==> src/rtl/bus_pkg.sv <==
// Shared encodings for the peripheral bus arbiter: FSM states, select bit
// positions and the default 4 KiB region map.
package bus_pkg;

    typedef enum logic [1:0] {
        ST_IDLE   = 2'd0,
        ST_ACCESS = 2'd1,
        ST_DONE   = 2'd2
    } state_t;

    localparam int SEL_VGA = 0;
    localparam int SEL_KBD = 1;
    localparam int SEL_SEG = 2;
    localparam int SEL_W   = 3;

    localparam int REGION_SHIFT = 12;

    localparam logic [63:0] DEF_VGA_BASE = 64'h1;
    localparam logic [63:0] DEF_KBD_BASE = 64'h2;
    localparam logic [63:0] DEF_SEG_BASE = 64'h3;

    function automatic int idx_width(input int n);
        return (n > 1) ? $clog2(n) : 1;
    endfunction

endpackage

==> src/rtl/rr_pick.sv <==
// Combinational round-robin pick: first requester at or after ptr, wrapping.
module rr_pick
    import bus_pkg::*;
#(
    parameter int NM = 2,
    parameter int IW = idx_width(NM)
) (
    input  logic [NM-1:0] req,
    input  logic [IW-1:0] ptr,
    output logic [NM-1:0] grant,
    output logic [IW-1:0] idx,
    output logic          valid
);

    // Scan a doubled index range so the wrap needs no modulo on ptr itself.
    always_comb begin
        grant = '0;
        idx   = '0;
        valid = 1'b0;
        for (int k = 0; k < 2 * NM; k++) begin
            if (!valid && (k >= int'(ptr)) && (k < int'(ptr) + NM) && req[k % NM]) begin
                valid           = 1'b1;
                grant[k % NM]   = 1'b1;
                idx             = IW'(k % NM);
            end
        end
    end

endmodule

==> src/rtl/bus_arbiter.sv <==
// Round-robin owner of the peripheral bus: one transaction at a time, with
// address decode to a one-hot peripheral select, wait states and a hang timeout.
//
// state     | meaning
// ST_IDLE   | no owner; sample m_req and latch the winner's request
// ST_ACCESS | strobe on the bus until bus_wait drops or the wait budget runs out
// ST_DONE   | one-cycle completion pulse to the owner, advance ptr
module bus_arbiter
    import bus_pkg::*;
#(
    parameter int          NM       = 2,
    parameter int          AW       = 64,
    parameter int          DW       = 64,
    parameter int          TIMEOUT  = 16,
    parameter logic [63:0] VGA_BASE = DEF_VGA_BASE,
    parameter logic [63:0] KBD_BASE = DEF_KBD_BASE,
    parameter logic [63:0] SEG_BASE = DEF_SEG_BASE
) (
    input  logic             clock,
    input  logic             reset,
    input  logic [NM-1:0]    m_req,
    input  logic [NM-1:0]    m_write,
    input  logic [NM*AW-1:0] m_addr,
    input  logic [NM*DW-1:0] m_wdata,
    output logic [NM-1:0]    m_grant,
    output logic [NM-1:0]    m_done,
    output logic [NM-1:0]    m_err,
    output logic [DW-1:0]    m_rdata,
    output logic [AW-1:0]    bus_addr,
    output logic [DW-1:0]    bus_wdata,
    input  logic [DW-1:0]    bus_rdata,
    output logic             bus_read,
    output logic             bus_write,
    input  logic             bus_wait,
    output logic [SEL_W-1:0] bus_sel
);

    localparam int IW = idx_width(NM);
    localparam int WW = $clog2(TIMEOUT + 1);
    localparam int RW = AW - REGION_SHIFT;

    state_t          state;
    logic [IW-1:0]   ptr;
    logic [IW-1:0]   lat_idx;
    logic [WW-1:0]   wcnt;

    logic [NM-1:0]    pick_grant;
    logic [IW-1:0]    pick_idx;
    logic             pick_valid;
    logic [AW-1:0]    pick_addr;
    logic [DW-1:0]    pick_wdata;
    logic             pick_write;
    logic [SEL_W-1:0] pick_sel;
    logic             wait_expire;

    rr_pick #(.NM(NM), .IW(IW)) u_pick (
        .req   (m_req),
        .ptr   (ptr),
        .grant (pick_grant),
        .idx   (pick_idx),
        .valid (pick_valid)
    );

    assign pick_addr  = m_addr[int'(pick_idx) * AW +: AW];
    assign pick_wdata = m_wdata[int'(pick_idx) * DW +: DW];
    assign pick_write = m_write[pick_idx];

    always_comb begin
        pick_sel = '0;
        pick_sel[SEL_VGA] = (pick_addr[AW-1:REGION_SHIFT] == VGA_BASE[RW-1:0]);
        pick_sel[SEL_KBD] = (pick_addr[AW-1:REGION_SHIFT] == KBD_BASE[RW-1:0]);
        pick_sel[SEL_SEG] = (pick_addr[AW-1:REGION_SHIFT] == SEG_BASE[RW-1:0]);
    end

    // The edge that would bring wcnt up to TIMEOUT ends the access.
    assign wait_expire = bus_wait && (wcnt >= WW'(TIMEOUT - 1));

    // The bus_* output registers double as the latched request while in ST_ACCESS.
    always_ff @(posedge clock or negedge reset) begin
        if (!reset) begin
            state     <= ST_IDLE;
            ptr       <= '0;
            lat_idx   <= '0;
            wcnt      <= '0;
            m_grant   <= '0;
            m_done    <= '0;
            m_err     <= '0;
            m_rdata   <= '0;
            bus_addr  <= '0;
            bus_wdata <= '0;
            bus_read  <= 1'b0;
            bus_write <= 1'b0;
            bus_sel   <= '0;
        end else begin
            case (state)
                ST_IDLE: begin
                    if (pick_valid) begin
                        lat_idx <= pick_idx;
                        m_grant <= pick_grant;
                        if (pick_sel != '0) begin
                            state     <= ST_ACCESS;
                            bus_addr  <= pick_addr;
                            bus_wdata <= pick_wdata;
                            bus_sel   <= pick_sel;
                            bus_read  <= !pick_write;
                            bus_write <= pick_write;
                        end else begin
                            state   <= ST_DONE;
                            m_done  <= pick_grant;
                            m_err   <= pick_grant;
                            m_rdata <= '0;
                        end
                    end
                end
                ST_ACCESS: begin
                    if (!bus_wait || wait_expire) begin
                        state     <= ST_DONE;
                        m_done    <= m_grant;
                        m_err     <= wait_expire ? m_grant : '0;
                        m_rdata   <= (wait_expire || bus_write) ? '0 : bus_rdata;
                        bus_addr  <= '0;
                        bus_wdata <= '0;
                        bus_sel   <= '0;
                        bus_read  <= 1'b0;
                        bus_write <= 1'b0;
                        if (wait_expire) wcnt <= WW'(TIMEOUT);
                    end else begin
                        wcnt <= wcnt + WW'(1);
                    end
                end
                ST_DONE: begin
                    state   <= ST_IDLE;
                    m_done  <= '0;
                    m_err   <= '0;
                    m_rdata <= '0;
                    m_grant <= '0;
                    wcnt    <= '0;
                    ptr     <= (int'(lat_idx) == NM - 1) ? '0 : lat_idx + IW'(1);
                end
                default: state <= ST_IDLE;
            endcase
        end
    end

endmodule
==> config.mk <==
export PLATFORM = asap7
export DESIGN_NAME = bus_arbiter
export DESIGN_NICKNAME = d
export VERILOG_FILES = /design/src/rtl/bus_pkg.sv /design/src/rtl/rr_pick.sv /design/src/rtl/bus_arbiter.sv
export SDC_FILE = /design/constraint.sdc
export NUM_CORES = 1
export LEC_CHECK = 0
export ABC_CLOCK_PERIOD_IN_PS = 360
export BUFFER_PORTS_ARGS = -buffer_cell BUFx2_ASAP7_75t_R
export CELL_PAD_IN_SITES_DETAIL_PLACEMENT = 2
export CELL_PAD_IN_SITES_GLOBAL_PLACEMENT = 2
export CORE_MARGIN = 1
export CORE_UTILIZATION = 31
export CORNER = BC
export DETAILED_ROUTE_END_ITERATION = 8
export PLACE_DENSITY_LB_ADDON = 0.15
export RECOVER_POWER = 100
export SYNTH_ARGS = -nofsm -noshare
export SYNTH_HDL_FRONTEND = slang
export SYNTH_SLANG_ARGS = --single-unit
==> constraint.sdc <==
# times in ps, capacitances in fF
create_clock -name clock -period 360 [get_ports clock]
set_clock_uncertainty 15 [all_clocks]
set_input_delay 72 -clock clock [delete_from_list [all_inputs] [get_ports clock]]
set_output_delay 72 -clock clock [all_outputs]
set_load 0.5 [all_outputs]
# Word-level counts from Yosys, hierarchy flattened
# Index checks and enable logic that the tools add are counted.
word_totals:
  ff_bits: 212
  latch_bits: 0
  ramBits: 0
  mem_bits_ro: 0
  input_bits: 327
  out_inout_bits: 203
  wordCells: 114
  memories: 0
classes:
  add_sub_neg: 3
  multipliers: 0
  div_mod_pow: 0
  n_lt_le_gt_ge: 7
  n_eq_ne: 10
  n_shift: 2
  mux: 51
  bitwise: 0
  reduce_logical: 28
ops:
  columns: ["op", "count"]
  rows:
  - ["64-bit two-way mux", 9]
  - ["64-bit one-hot mux with 2 select lines", 2]
  - ["128-bit by 8-bit indexed part select with 64-bit output", 2]
  - ["64-bit one-hot mux with 3 select lines", 1]
  - ["52-bit by 2-bit == test with 1-bit output (second input constant)", 2]
  - ["3-bit by 32-bit less-than comparator with 1-bit output (first input constant)", 2]
  - ["52-bit by 1-bit == test with 1-bit output (second input constant)", 1]
  - ["1-bit by 32-bit less-than comparator with 1-bit output (first input constant)", 1]
  - ["2-bit by 32-bit less-than comparator with 1-bit output (first input constant)", 1]
  - ["2-bit two-way mux", 9]
  - ["1-bit two-way mux", 17]
  - ["2-bit one-hot mux with 3 select lines", 2]
  - ["5-bit two-way mux", 2]
  - ["5-bit one-hot mux with 2 select lines", 1]
  - ["1-bit logical AND", 9]
  - ["3-bit two-way mux", 3]
  - ["2-bit inequality test (second input constant)", 4]
  - ["2-bit one-hot mux with 2 select lines", 2]
  - ["2-bit AND reduction", 4]
  - ["4-bit AND reduction", 2]
  - ["3-bit one-hot mux with 2 select lines", 1]
  - ["2-bit nonzero test", 3]
  - ["3-bit nonzero test", 2]
  - ["5-bit by 1-bit adder with 5-bit output (second input constant)", 1]
  - ["other kinds (12)", 18]

# Depth between registers and ports, before layout
# Gate-level depths: netlist of run 1.
logic_depth:
  word_depth: 23
  depth_mapped: 10
  depth_no_buf: 7

# By module
# From an unflattened synthesis of run 1, not the netlist that was laid out.
unflattened:
  hier_cells: 1061
  area_unflattened_um2: 154.402
by_module_without_submodules:
  columns: ["module", "n_inst", "cells_each", "area_per_inst_um2"]
  rows:
  - ["bus_arbiter", 1, 1056, 153.936]
  - ["rr_pick", 1, 5, 0.467]

# Worst setup path before layout of run 1
# OpenSTA, ideal clock, no wires.
synth_timing:
  kind: "in2reg"
  startpoint: "in m_addr[78]"
  endpoint: "reg bus_addr[0]"
  setup_ps: 14.6
  t_arrival_ps: 267.0
  setup_slack_ps: 63.4
  path_stages: 9
  n_path_buf: 2
  path_cell_list: "OR4x1 -> OR5x1 -> AOI22x1 -> AND4x1 -> AO21x2 -> BUFx3 -> BUFx3 -> AND4x1 -> AO21x2"
synth_via:
  elab_chain_cells: 5
  word_cells_on_any_way: 7
synth_lines:
  columns: ["element", "line", "text"]
  rows:
  - ["start: declaration", "bus_arbiter.sv:23", "input logic [NM*AW-1:0] m_addr,"]
  - ["128-bit by 8-bit indexed part select with 64-bit output *", "bus_arbiter.sv:64", "assign pick_addr = m_addr[int'(pick_idx) * AW +: AW];"]
  - ["52-bit by 1-bit == test with 1-bit output, or another cell as far along", "bus_arbiter.sv:70", "pick_sel[SEL_VGA] = (pick_addr[AW-1:REGION_SHIFT] == VGA_BASE[RW-1:0]);"]
  - ["3-bit nonzero test *", "bus_arbiter.sv:100", "if (pick_sel != '0) begin"]
  - ["2-bit inequality test (no source line) *", null, null]
  - ["4-bit AND reduction (no source line) *", null, null]
  - ["end signal: assignment", "bus_arbiter.sv:102", "bus_addr <= pick_addr;"]
  - ["end: declaration", "bus_arbiter.sv:29", "output logic [AW-1:0] bus_addr,"]
# Mark *: on every way between the ends. The rest lies on a longest branch, timed or not.
# A chain may end at the register's enable or synchronous reset.

# Worst setup path after layout of run 1
layout_timing:
  startpoint: "reg ptr"
  endpoint: "reg bus_addr[59]"
layout_via:
  elab_chain_cells: 22
  word_cells_on_any_way: 35
layout_lines:
  columns: ["element", "line", "text"]
  rows:
  - ["start: declaration", "bus_arbiter.sv:43", "logic [IW-1:0] ptr;"]
  - ["start signal: assignment", "bus_arbiter.sv:138", "ptr <= (int'(lat_idx) == NM - 1) ? '0 : lat_idx + IW'(1);"]
  - ["1-bit by 2-bit adder with 3-bit output", "rr_pick.sv:21", "if (!valid && (k >= int'(ptr)) && (k < int'(ptr) + NM) && req[k % NM]) begin"]
  - ["1-bit by 32-bit less-than comparator with 1-bit output", "rr_pick.sv:21", null]
  - ["1-bit logical AND (2 in series)", "rr_pick.sv:21", null]
  - ["1-bit two-way mux", "rr_pick.sv:21", null]
  - ["1-bit zero test", "rr_pick.sv:21", null]
  - ["1-bit logical AND (2 in series)", "rr_pick.sv:21", null]
  - ["1-bit two-way mux", "rr_pick.sv:21", null]
  - ["1-bit zero test", "rr_pick.sv:21", null]
  - ["(+3 left out)", null, null]
  - ["1-bit zero test", "rr_pick.sv:21", null]
  - ["1-bit logical AND (2 in series)", "rr_pick.sv:21", null]
  - ["1-bit two-way mux", "rr_pick.sv:21", null]
  - ["128-bit by 8-bit indexed part select with 64-bit output", "bus_arbiter.sv:64", null]
  - ["52-bit by 1-bit == test with 1-bit output, or another cell as far along", "bus_arbiter.sv:70", null]
  - ["3-bit nonzero test", "bus_arbiter.sv:100", null]
  - ["2-bit inequality test (no source line)", null, null]
  - ["4-bit AND reduction (no source line)", null, null]
# Parallel ways exist; a longest one is shown, timed or not. The select of a mux whose other input is x is not followed.

==> impl_results.md, run 1 <==
- Outcome: complete, no violations
- Power Density: 10600 nW/um^2
- CP Cell Sequence: AND2x2 > OR5x1 > AOI22x1 > AND4x1 > AO21x2 > NAND2x1 > BUFx6f > AND2x2
- Avg Cell Area, Syn: 0.136 sq um
- Reg2reg end: bus_addr[59]
- Die Span Y: 25.0 um
- Final period util: 94.2%
- DR DRC count: 0
- Nets: 2218
- Routed wl M4: 689 um
- Share of cells above drive strength 1: 40.3%
- Placed Instances: 2043
- WL final: 5630 um
- Synth async-reset ratio: 100%
- CP Class: flop to flop
- Syn. warnings: 1
- Yosys cell types: 30
- R2R Path Start: ptr
- Yosys top cell by area: DFFASRHQNx1
- I/O pin cnt: 530
- Die width: 25.0 um
- CTS H-Tree Depth: 1
- Share of the synthesized area in the top cell type: 49.0%
- Vias in the first global route: 14100
- Final Wtd Congestion: 0.611
- DP HPWL: 4370 um
- Worst r2r path cells: 8
- Routed M3 length: 2490 um
- Hold Fails Final Rpt: 0
- Worst setup SP type: flop
- Unrepaired setup endpoints after global routing: no
- Routed len/inst: 2.72 um
- CP peak stage delay: 59 ps
- Worst-path fanout max: 56
- Max VDD drop: 3320 uV
- CTS tree: built
- Worst setup EP type: flop
- CP bufs+invs: 1
- #FFs+latches synth: 212
- Area added between synthesis and finish: 32.6%
- Fin. max-slew vios: 0
- Post-Syn Instances: 1205
- Drt first pass iters: 4
- Post-synth design cell area: 164 sq um
- Vias/cell: 6.86
- Seq/Total Area, Yosys: 49.0%
- Initial core utilization: 31.5%
- TritonCTS Buffers: 14
- Total setup buffers inserted after CTS: 0
- Reg clk slew, reported paths: 15 ps
- Final setup viols: 0
- M2 Wirelength: 2000 um
- R2r setup slk: 21 ps
- Top cell by count, worst path: AND2x2
- # resized after CTS: 0
- Design area: 218 sq um
- Worst-Skew Late Latency: 64 ps
- Root Buffer: BUFx8
- First-pass GRT wire length: 8310 um
- DR iter-0 viols: 355
- Crit path time final: 339 ps
- Routed vias: 14200
- Clk buf depth: 3
- Die ar.: 625 sq um
- Leak pwr: 104 nW
- Hold Crit Class: primary input to asynchronous set/reset pin
- MaxCap Viol Count: 0
- Gr ovfl total: 0
- Main flop type after synthesis: DFFASRHQNx1
- Area of the core: 521 sq um
- Least-Margin Pin Slew: 268 ps
- Max Fclk: 2950 MHz
- Delay-heaviest family, CP: simple AND/OR/NAND/NOR gates
- # hold bufs at CTS: 0
- Slowest library cell on the worst path: DFFASRHQNx1
- Worst slew margin: 16.2%
- Synth area leaders: DFFASRHQNx1 49%, AO21x1 7.1%, INVx1 5.7%, AOI21x1 5.0%, OA211x2 4.9%
- Largest net degree at the start of global routing: 82
- Port bufs: 529
- # diodes: 0
- Levels on crit path: 8
- Setup TNS: 0 ps
- Worst EP required: 401 ps
- Placed Area: 213 sq um
- Non-Filler Instances: 2067
- WP data arrival: 380 ps
- Num Clock Sinks: 212
- Rows: 84
- Post-route ant nets: 0
- Overall Global Routing Usage: 10.6%
==> final cells by class <==
class / instances / area [sq um]
multi-input combinational: 673 / 66.5
clock buffer: 18 / 4.80
inverter: 215 / 9.42
tie: 212 / 9.27
timing repair buffer: 563 / 41.8
fill: 3415 / 303
sequential: 212 / 80.4
tap: 168 / 4.90
clock inverter: 6 / 0.539
==> cells in the final DEF, fill, tap and decap left out, types with 8 or more instances in the layout <==
master,instances
OR4x1,25
BUFx2,545
INVx1,214
AOI21x1,70
AND3x1,84
AO21x2,31
NAND2x1,71
TIEHIx1,212
AND4x1,78
DFFASRHQNx1,212
AO21x1,132
BUFx3,11
AND2x2,58
OAI21x1,9
OA211x2,69
BUFx16f,12
BUFx6f,8
==> synthesized netlist by cell type (5+ instances only) <==
| master | instances |
|---|---|
| INVx1 | 214 |
| DFFASRHQNx1 | 212 |
| AO21x1 | 133 |
| BUFx2 | 87 |
| AND3x1 | 85 |
| AND4x1 | 78 |
| NAND2x1 | 73 |
| AOI21x1 | 70 |
| OA211x2 | 69 |
| AND2x2 | 57 |
| AO21x2 | 30 |
| OR4x1 | 25 |
| BUFx3 | 15 |
| OAI21x1 | 9 |
| OA21x2 | 7 |
| OR2x2 | 6 |
| OR3x1 | 6 |
| OR5x1 | 6 |
| AO22x1 | 5 |
==> flip-flops by register name (all words and copies together), names as in the netlist <==
register   cells
state          2
bus_read       1
m_err          2
m_grant        2
bus_write      1
bus_wdata     64
bus_addr      64
wcnt           5
m_done         2
lat_idx        1
ptr            1
m_rdata       64
bus_sel        3
==> worst max-delay path by stage <==
stage,end,from
final,bus_addr[59],ptr
after global routing,bus_addr[38],ptr
after CTS,bus_sel[2],ptr
after detailed placement,bus_sel[2],m_req[1]
after global placement,bus_sel[2],m_req[1]
after floorplan,bus_addr[0],m_addr[78]
==> logic make-up after synthesis <==
kind of cell           share of synthesized area [%]
XOR/XNOR                                      0.0977
AND/OR/NAND/NOR                                 19.1
other                                         0.0267
buffers and inverters                           10.5
flip-flops                                      49.0
AO/OA/AOI/OAI                                   21.3
==> metrics by stage <==
stage / power (mW) / utilization, % / setup slack (ps) / hold WS (ps)
after floorplan: 1.30 / - / 63.4 / 22.2
after CTS: 2.34 / 41.9 / 50.5 / 4.89
final: 2.31 / 41.8 / 20.7 / 20.0
after global placement: 1.61 / 40.9 / 22.4 / 23.6
after detailed placement: 1.61 / 40.9 / 18.6 / 24.4
after global routing: 2.40 / 41.8 / 14.2 / 15.7
==> metal layers <==
layer / GRT usage, % / vias up
M4: 5.84 / 336
M2: 22.2 / 7790
M1: - / 5199
M7: 0 / -
M3: 19.9 / 852
M6: 0 / 0
M5: 4.58 / 2
==> power by group <==
group	internal, mW	leakage (nW)	switching [mW]
logic	0.375	76.5	0.374
registers	0.789	22.6	0.0520
clock network	0.380	5.13	0.340
Power figures use the tool's default switching activity.
==> run 2: changes to the inputs <==
--- a/config.mk
+++ b/config.mk
@@ -7,14 +7,16 @@
 export LEC_CHECK = 0
 export ABC_CLOCK_PERIOD_IN_PS = 360
 export BUFFER_PORTS_ARGS = -buffer_cell BUFx2_ASAP7_75t_R
+export CAP_MARGIN = 10
 export CELL_PAD_IN_SITES_DETAIL_PLACEMENT = 2
 export CELL_PAD_IN_SITES_GLOBAL_PLACEMENT = 2
 export CORE_MARGIN = 1
 export CORE_UTILIZATION = 31
 export CORNER = BC
 export DETAILED_ROUTE_END_ITERATION = 8
-export PLACE_DENSITY_LB_ADDON = 0.15
+export PLACE_DENSITY = 0.84
 export RECOVER_POWER = 100
+export SLEW_MARGIN = 20
 export SYNTH_ARGS = -nofsm -noshare
 export SYNTH_HDL_FRONTEND = slang
 export SYNTH_SLANG_ARGS = --single-unit
==> run 2 against run 1 <==
Via count rose by 1.3%. Register-to-register slack improved by 9 ps. Maximum frequency up 2.8%. Count of clock-buffer cells in the layout up 1. Setup slack gained 9.1 ps. Critical path type unchanged.
==> impl_results.md, run 2 (synthesis results as in run 1) <==
- Design area: 219 sq um
- Clk buf depth: 3
- Crit path time final: 330 ps
- Critical Path End: bus_addr[4]
- Power Density: 10600 nW/um^2
- Nets: 2224
- Reg2reg end: bus_addr[4]
- Least-Margin Pin Slew: 242 ps
- Hold Crit Class: primary input to flop
- R2r setup slk: 30 ps
- Worst-path fanout max: 72
- Worst setup SP type: flop
- WP data arrival: 363 ps
- Hold slack: 17.2 ps
- Fin. max-slew vios: 0
- Routed M3 length: 2640 um
- Top Registers: bus_addr: 64 flops, bus_wdata: 64 flops, m_rdata: 64 flops
- Outcome: complete, no violations
- MaxCap Viol Count: 0
- DR iter-0 viols: 269
- Unrepaired setup endpoints after global routing: no
- Rows: 84
- Placed Area: 214 sq um
- Worst slew margin: 24.4%
- Initial core utilization: 31.5%
- Gr ovfl total: 0
- Largest net degree at the start of global routing: 82
- Worst setup EP type: flop
- Worst-Skew Late Latency: 63 ps
- Final Wtd Congestion: 0.608
- Reg clk slew, reported paths: 12 ps
- R2R Path Start: ptr
- Drt first pass iters: 3
- TritonCTS Buffers: 14
- Routed wl M4: 651 um
- Area of the core: 521 sq um
- Num Clock Sinks: 212
- Root Buffer: BUFx8
- # resized after CTS: 0
- Fill cells: 3430
- Multi-input gate area: 66.4 sq um
- Crit path launch: ptr
- Final Core Density: 42.0%
- Port bufs: 529
- Final period util: 91.7%
- Commonest non-fill, non-tap cell in the layout: BUFx2
- Max VDD drop: 3490 uV
- Most frequent cells in the layout: 544 x BUFx2, 214 x INVx1, 212 x DFFASRHQNx1, 212 x TIEHIx1, 132 x AO21x1
- Vias/cell: 6.94
- WL final: 5610 um
- Worst r2r path cells: 6
- Post-route ant nets: 0
- Routed vias: 14400
- Vias in the first global route: 14300
- Final setup viols: 0
- CTS H-Tree Depth: 1
- Die Span Y: 25.0 um
- Routed len/inst: 2.71 um
- Die width: 25.0 um
- Overall Global Routing Usage: 10.5%
- Min-delay src: m_write[0]
- Area added between synthesis and finish: 33.4%
- Worst EP required: 393 ps
- Max Fclk: 3030 MHz
- CTS tree: built
- Die ar.: 625 sq um
- Register Area: 80.4 sq um
- Leak pwr: 106 nW
- Share of cells above drive strength 1: 40.3%
- Hold Fails Final Rpt: 0
- I/O pin cnt: 530
- Setup TNS: 0 ps
- # diodes: 0
- First-pass GRT wire length: 8270 um
- CP Class: flop to flop
- DP HPWL: 4400 um
- M2 Wirelength: 1920 um
- DR DRC count: 0
run 2: changes by cell type in the layout (fill, tap and decap cells not counted), sizes merged:
| cell | delta |
|---|---|
| BUF | +7 |
| INV | -5 |
| CKINVDC | +1 |
run 2: how the worst min path moves through the flow:
stage	endpoint	slack [ps]	cells after the start
finish	bus_read	17	3
global route	m_rdata[9]	13	4
CTS	m_rdata[25]	0.9	1
detailed placement	m_rdata[11]	24	1
global placement	lat_idx	23	1
floorplan	bus_read	22	1
run 2: area by class of cell:
type | count | area share [%]
Sequential cell | 212 | 36.7
Inverter | 215 | 4.30
Multi-Input combinational cell | 673 | 30.3
Clock buffer | 19 | 2.30
Timing Repair Buffer | 569 | 19.7
Clock inverter | 2 | 0.180
Tie cell | 212 | 4.24
Tap cell | 168 | 2.24
run 2: through the flow:
stage               power [mW]  setup WS (ps)  instances
floorplan                 1.30           63.4       1416
global placement          1.61           35.1       2048
detailed placement        1.62           30.8       2048
CTS                       2.34           54.4       2069
global route              2.40           19.6       2070
finish                    2.31           29.8       2070
run 2: power by group:
part	switching (mW)	internal [mW]	leakage, nW
Sequential	0.0508	0.790	22.6
Clock	0.323	0.391	5.09
Combinational	0.377	0.381	78.4
run 2: critical path, stage by stage (launching register included):
cell and delay [ps]:
DFFASRHQNx1 57, NAND2x1 44, BUFx3 45, AND3x1 29, AO21x1 15, AND4x1 24
AO21x2 14
run 2: timing repair:
action                    in CTS  in global routing
setup buffers                  0                  0
hold endpoints to repair       0                  1
hold buffers                   0                  1
run 2: per-layer routing:
| metal | GRT usage [%] | up-vias | part of all wire (%) |
|---|---|---|---|
| M7 | 0 | - | 0 |
| M6 | 0 | 0 | 0 |
| M5 | 3.96 | 6 | 7.2 |
| M4 | 5.06 | 352 | 12 |
| M3 | 21.1 | 990 | 47 |
| M2 | 21.6 | 7811 | 34 |
| M1 | - | 5208 | - |
==> run 3: changes to the inputs <==
--- a/config.mk
+++ b/config.mk
@@ -10,11 +10,11 @@
 export CAP_MARGIN = 10
 export CELL_PAD_IN_SITES_DETAIL_PLACEMENT = 2
 export CELL_PAD_IN_SITES_GLOBAL_PLACEMENT = 2
-export CORE_MARGIN = 1
-export CORE_UTILIZATION = 31
+export CORE_MARGIN = 3
+export CORE_UTILIZATION = 30
 export CORNER = BC
 export DETAILED_ROUTE_END_ITERATION = 8
-export PLACE_DENSITY = 0.84
+export PLACE_DENSITY = 0.82
 export RECOVER_POWER = 100
 export SLEW_MARGIN = 20
 export SYNTH_ARGS = -nofsm -noshare
==> run 3 against run 2 <==
Flip-flop and latch count unchanged. Global-route usage fell by 1.6 points. Sequential share of layout area increased by 0.11 points. Die area grew 38%. Setup slack lost 13 ps. Power is 1.2% higher. Critical path depth up 2. Core utilization decreased by 1.3 points. Sequential power about the same. Design area fell by 0.30%. Maximum frequency is 3.7% lower. Register-to-register slack got worse by 13 ps. Critical endpoint is now bus_addr[52].
==> impl_results.md, run 3 (synthesis results as in run 1) <==
- Outcome: complete, no violations
- Worst slew margin: 20.8%
- Drt first pass iters: 4
- Clk buf depth: 3
- Routed vias: 14400
- Top Registers: bus_addr: 64 flops, bus_wdata: 64 flops, m_rdata: 64 flops
- Area added between synthesis and finish: 33.0%
- Vias in the first global route: 14200
- I/O pin cnt: 530
- Worst setup EP type: flop
- Worst setup SP type: flop
- DP HPWL: 5470 um
- CP Class: flop to flop
- Root Buffer: BUFx8
- Share of cells above drive strength 1: 40.2%
- Leak pwr: 105 nW
- Max VDD drop: 3550 uV
- Hold Fails Final Rpt: 0
- Hold Crit Class: primary input to flop
- First-pass GRT wire length: 9410 um
- Most frequent cells in the layout: 549 x BUFx2, 214 x INVx1, 212 x DFFASRHQNx1, 212 x TIEHIx1, 132 x AO21x1
- # hold bufs at CTS: 0
- MaxCap Viol Count: 0
- Final period util: 95.2%
- Placed Area: 214 sq um
- Total setup buffers inserted after CTS: 0
- Multi-input gate area: 66.3 sq um
- Non-Filler Instances: 2071
- Final setup viols: 0
- Routed len/inst: 3.23 um
- Crit path time final: 343 ps
- TritonCTS Buffers: 14
- Area of the core: 535 sq um
- Worst-path fanout max: 76
- CTS H-Tree Depth: 1
- Gr ovfl total: 0
- Final Core Density: 40.8%
- Die Span Y: 29.4 um
- Fill cells: 3510
- Nets: 2221
- Rows: 85
- Placed Instances: 2048
- Unrepaired setup endpoints after global routing: no
- Die width: 29.4 um
- Port bufs: 529
- Largest net degree at the start of global routing: 82
- Worst EP required: 400 ps
- Commonest non-fill, non-tap cell in the layout: BUFx2
- Setup TNS: 0 ps
- Power Density: 10700 nW/um^2
- DR DRC count: 0
- WP data arrival: 383 ps
- Die ar.: 864 sq um
- Design area: 218 sq um
- Fin. max-slew vios: 0
- Initial core utilization: 30.6%
- Least-Margin Pin Slew: 253 ps
- DR iter-0 viols: 291
- Register Area: 80.4 sq um
- Vias/cell: 6.95
- Max Fclk: 2920 MHz
- Worst-Skew Late Latency: 63 ps
- Overall Global Routing Usage: 8.94%
- Reg clk slew, reported paths: 12 ps
- WL final: 6700 um
- CTS tree: built
- # resized after CTS: 0
- # diodes: 0
- Num Clock Sinks: 212
- Final Wtd Congestion: 0.589
- Post-route ant nets: 0
run 3: worst max-delay path, cell delays in order, from the launching register on:
cell	delay, ps
DFFASRHQNx1	55
AND2x2	32
OR5x1	37
AOI22x1	14
AND4x1	28
AO21x2	26
NAND2x1	18
BUFx24	25
AND2x2	37
run 3: area by class of cell:
type	count	area share (%)
repair buffers	566	19.4
clock inverters	1	0.0334
inverters	215	4.32
clock buffers	22	2.48
multi-input cells	673	30.4
well taps	170	2.27
tie cells	212	4.25
flip-flops and latches	212	36.8
run 3: metal layers:
| metal | wire, um | up-vias | track usage [%] |
|---|---|---|---|
| M1 | - | 5204 | - |
| M2 | 2110 | 7802 | 16.1 |
| M3 | 2840 | 960 | 16.3 |
| M4 | 896 | 412 | 5.75 |
| M5 | 852 | 4 | 6.22 |
| M6 | 0 | 2 | 0 |
| M7 | 0 | - | 0 |
run 3: through the flow:
stage,total power [mW],hold slack (ps),setup slack [ps]
after floorplan,1.30,22.2,63.4
after global placement,1.62,23.6,27.8
after detailed placement,1.63,24.1,26.0
after CTS,2.37,17.5,55.2
after global routing,2.43,17.7,14.6
final,2.34,20.5,17.2
run 3: path summary, 6_finish.rpt:
kind	startpoint	endpoint	slack, ps	depth (start not counted)
setup reg to reg	ptr	bus_addr[52]	17	8
max in group asynchronous	reset	bus_wdata[57]	148	2
hold reg to reg	bus_read	bus_read	24	1
setup / recovery	ptr	bus_addr[52]	17	8
min in group asynchronous	reset	m_rdata[63]	35	1
hold / removal	m_write[0]	bus_read	20	3
run 3: report_power, final:
part	internal (mW)	leakage [nW]	switching [mW]	total, mW
combinational	0.378	77.4	0.386	0.764
sequential	0.790	22.6	0.0514	0.841
clock	0.414	5.31	0.321	0.735
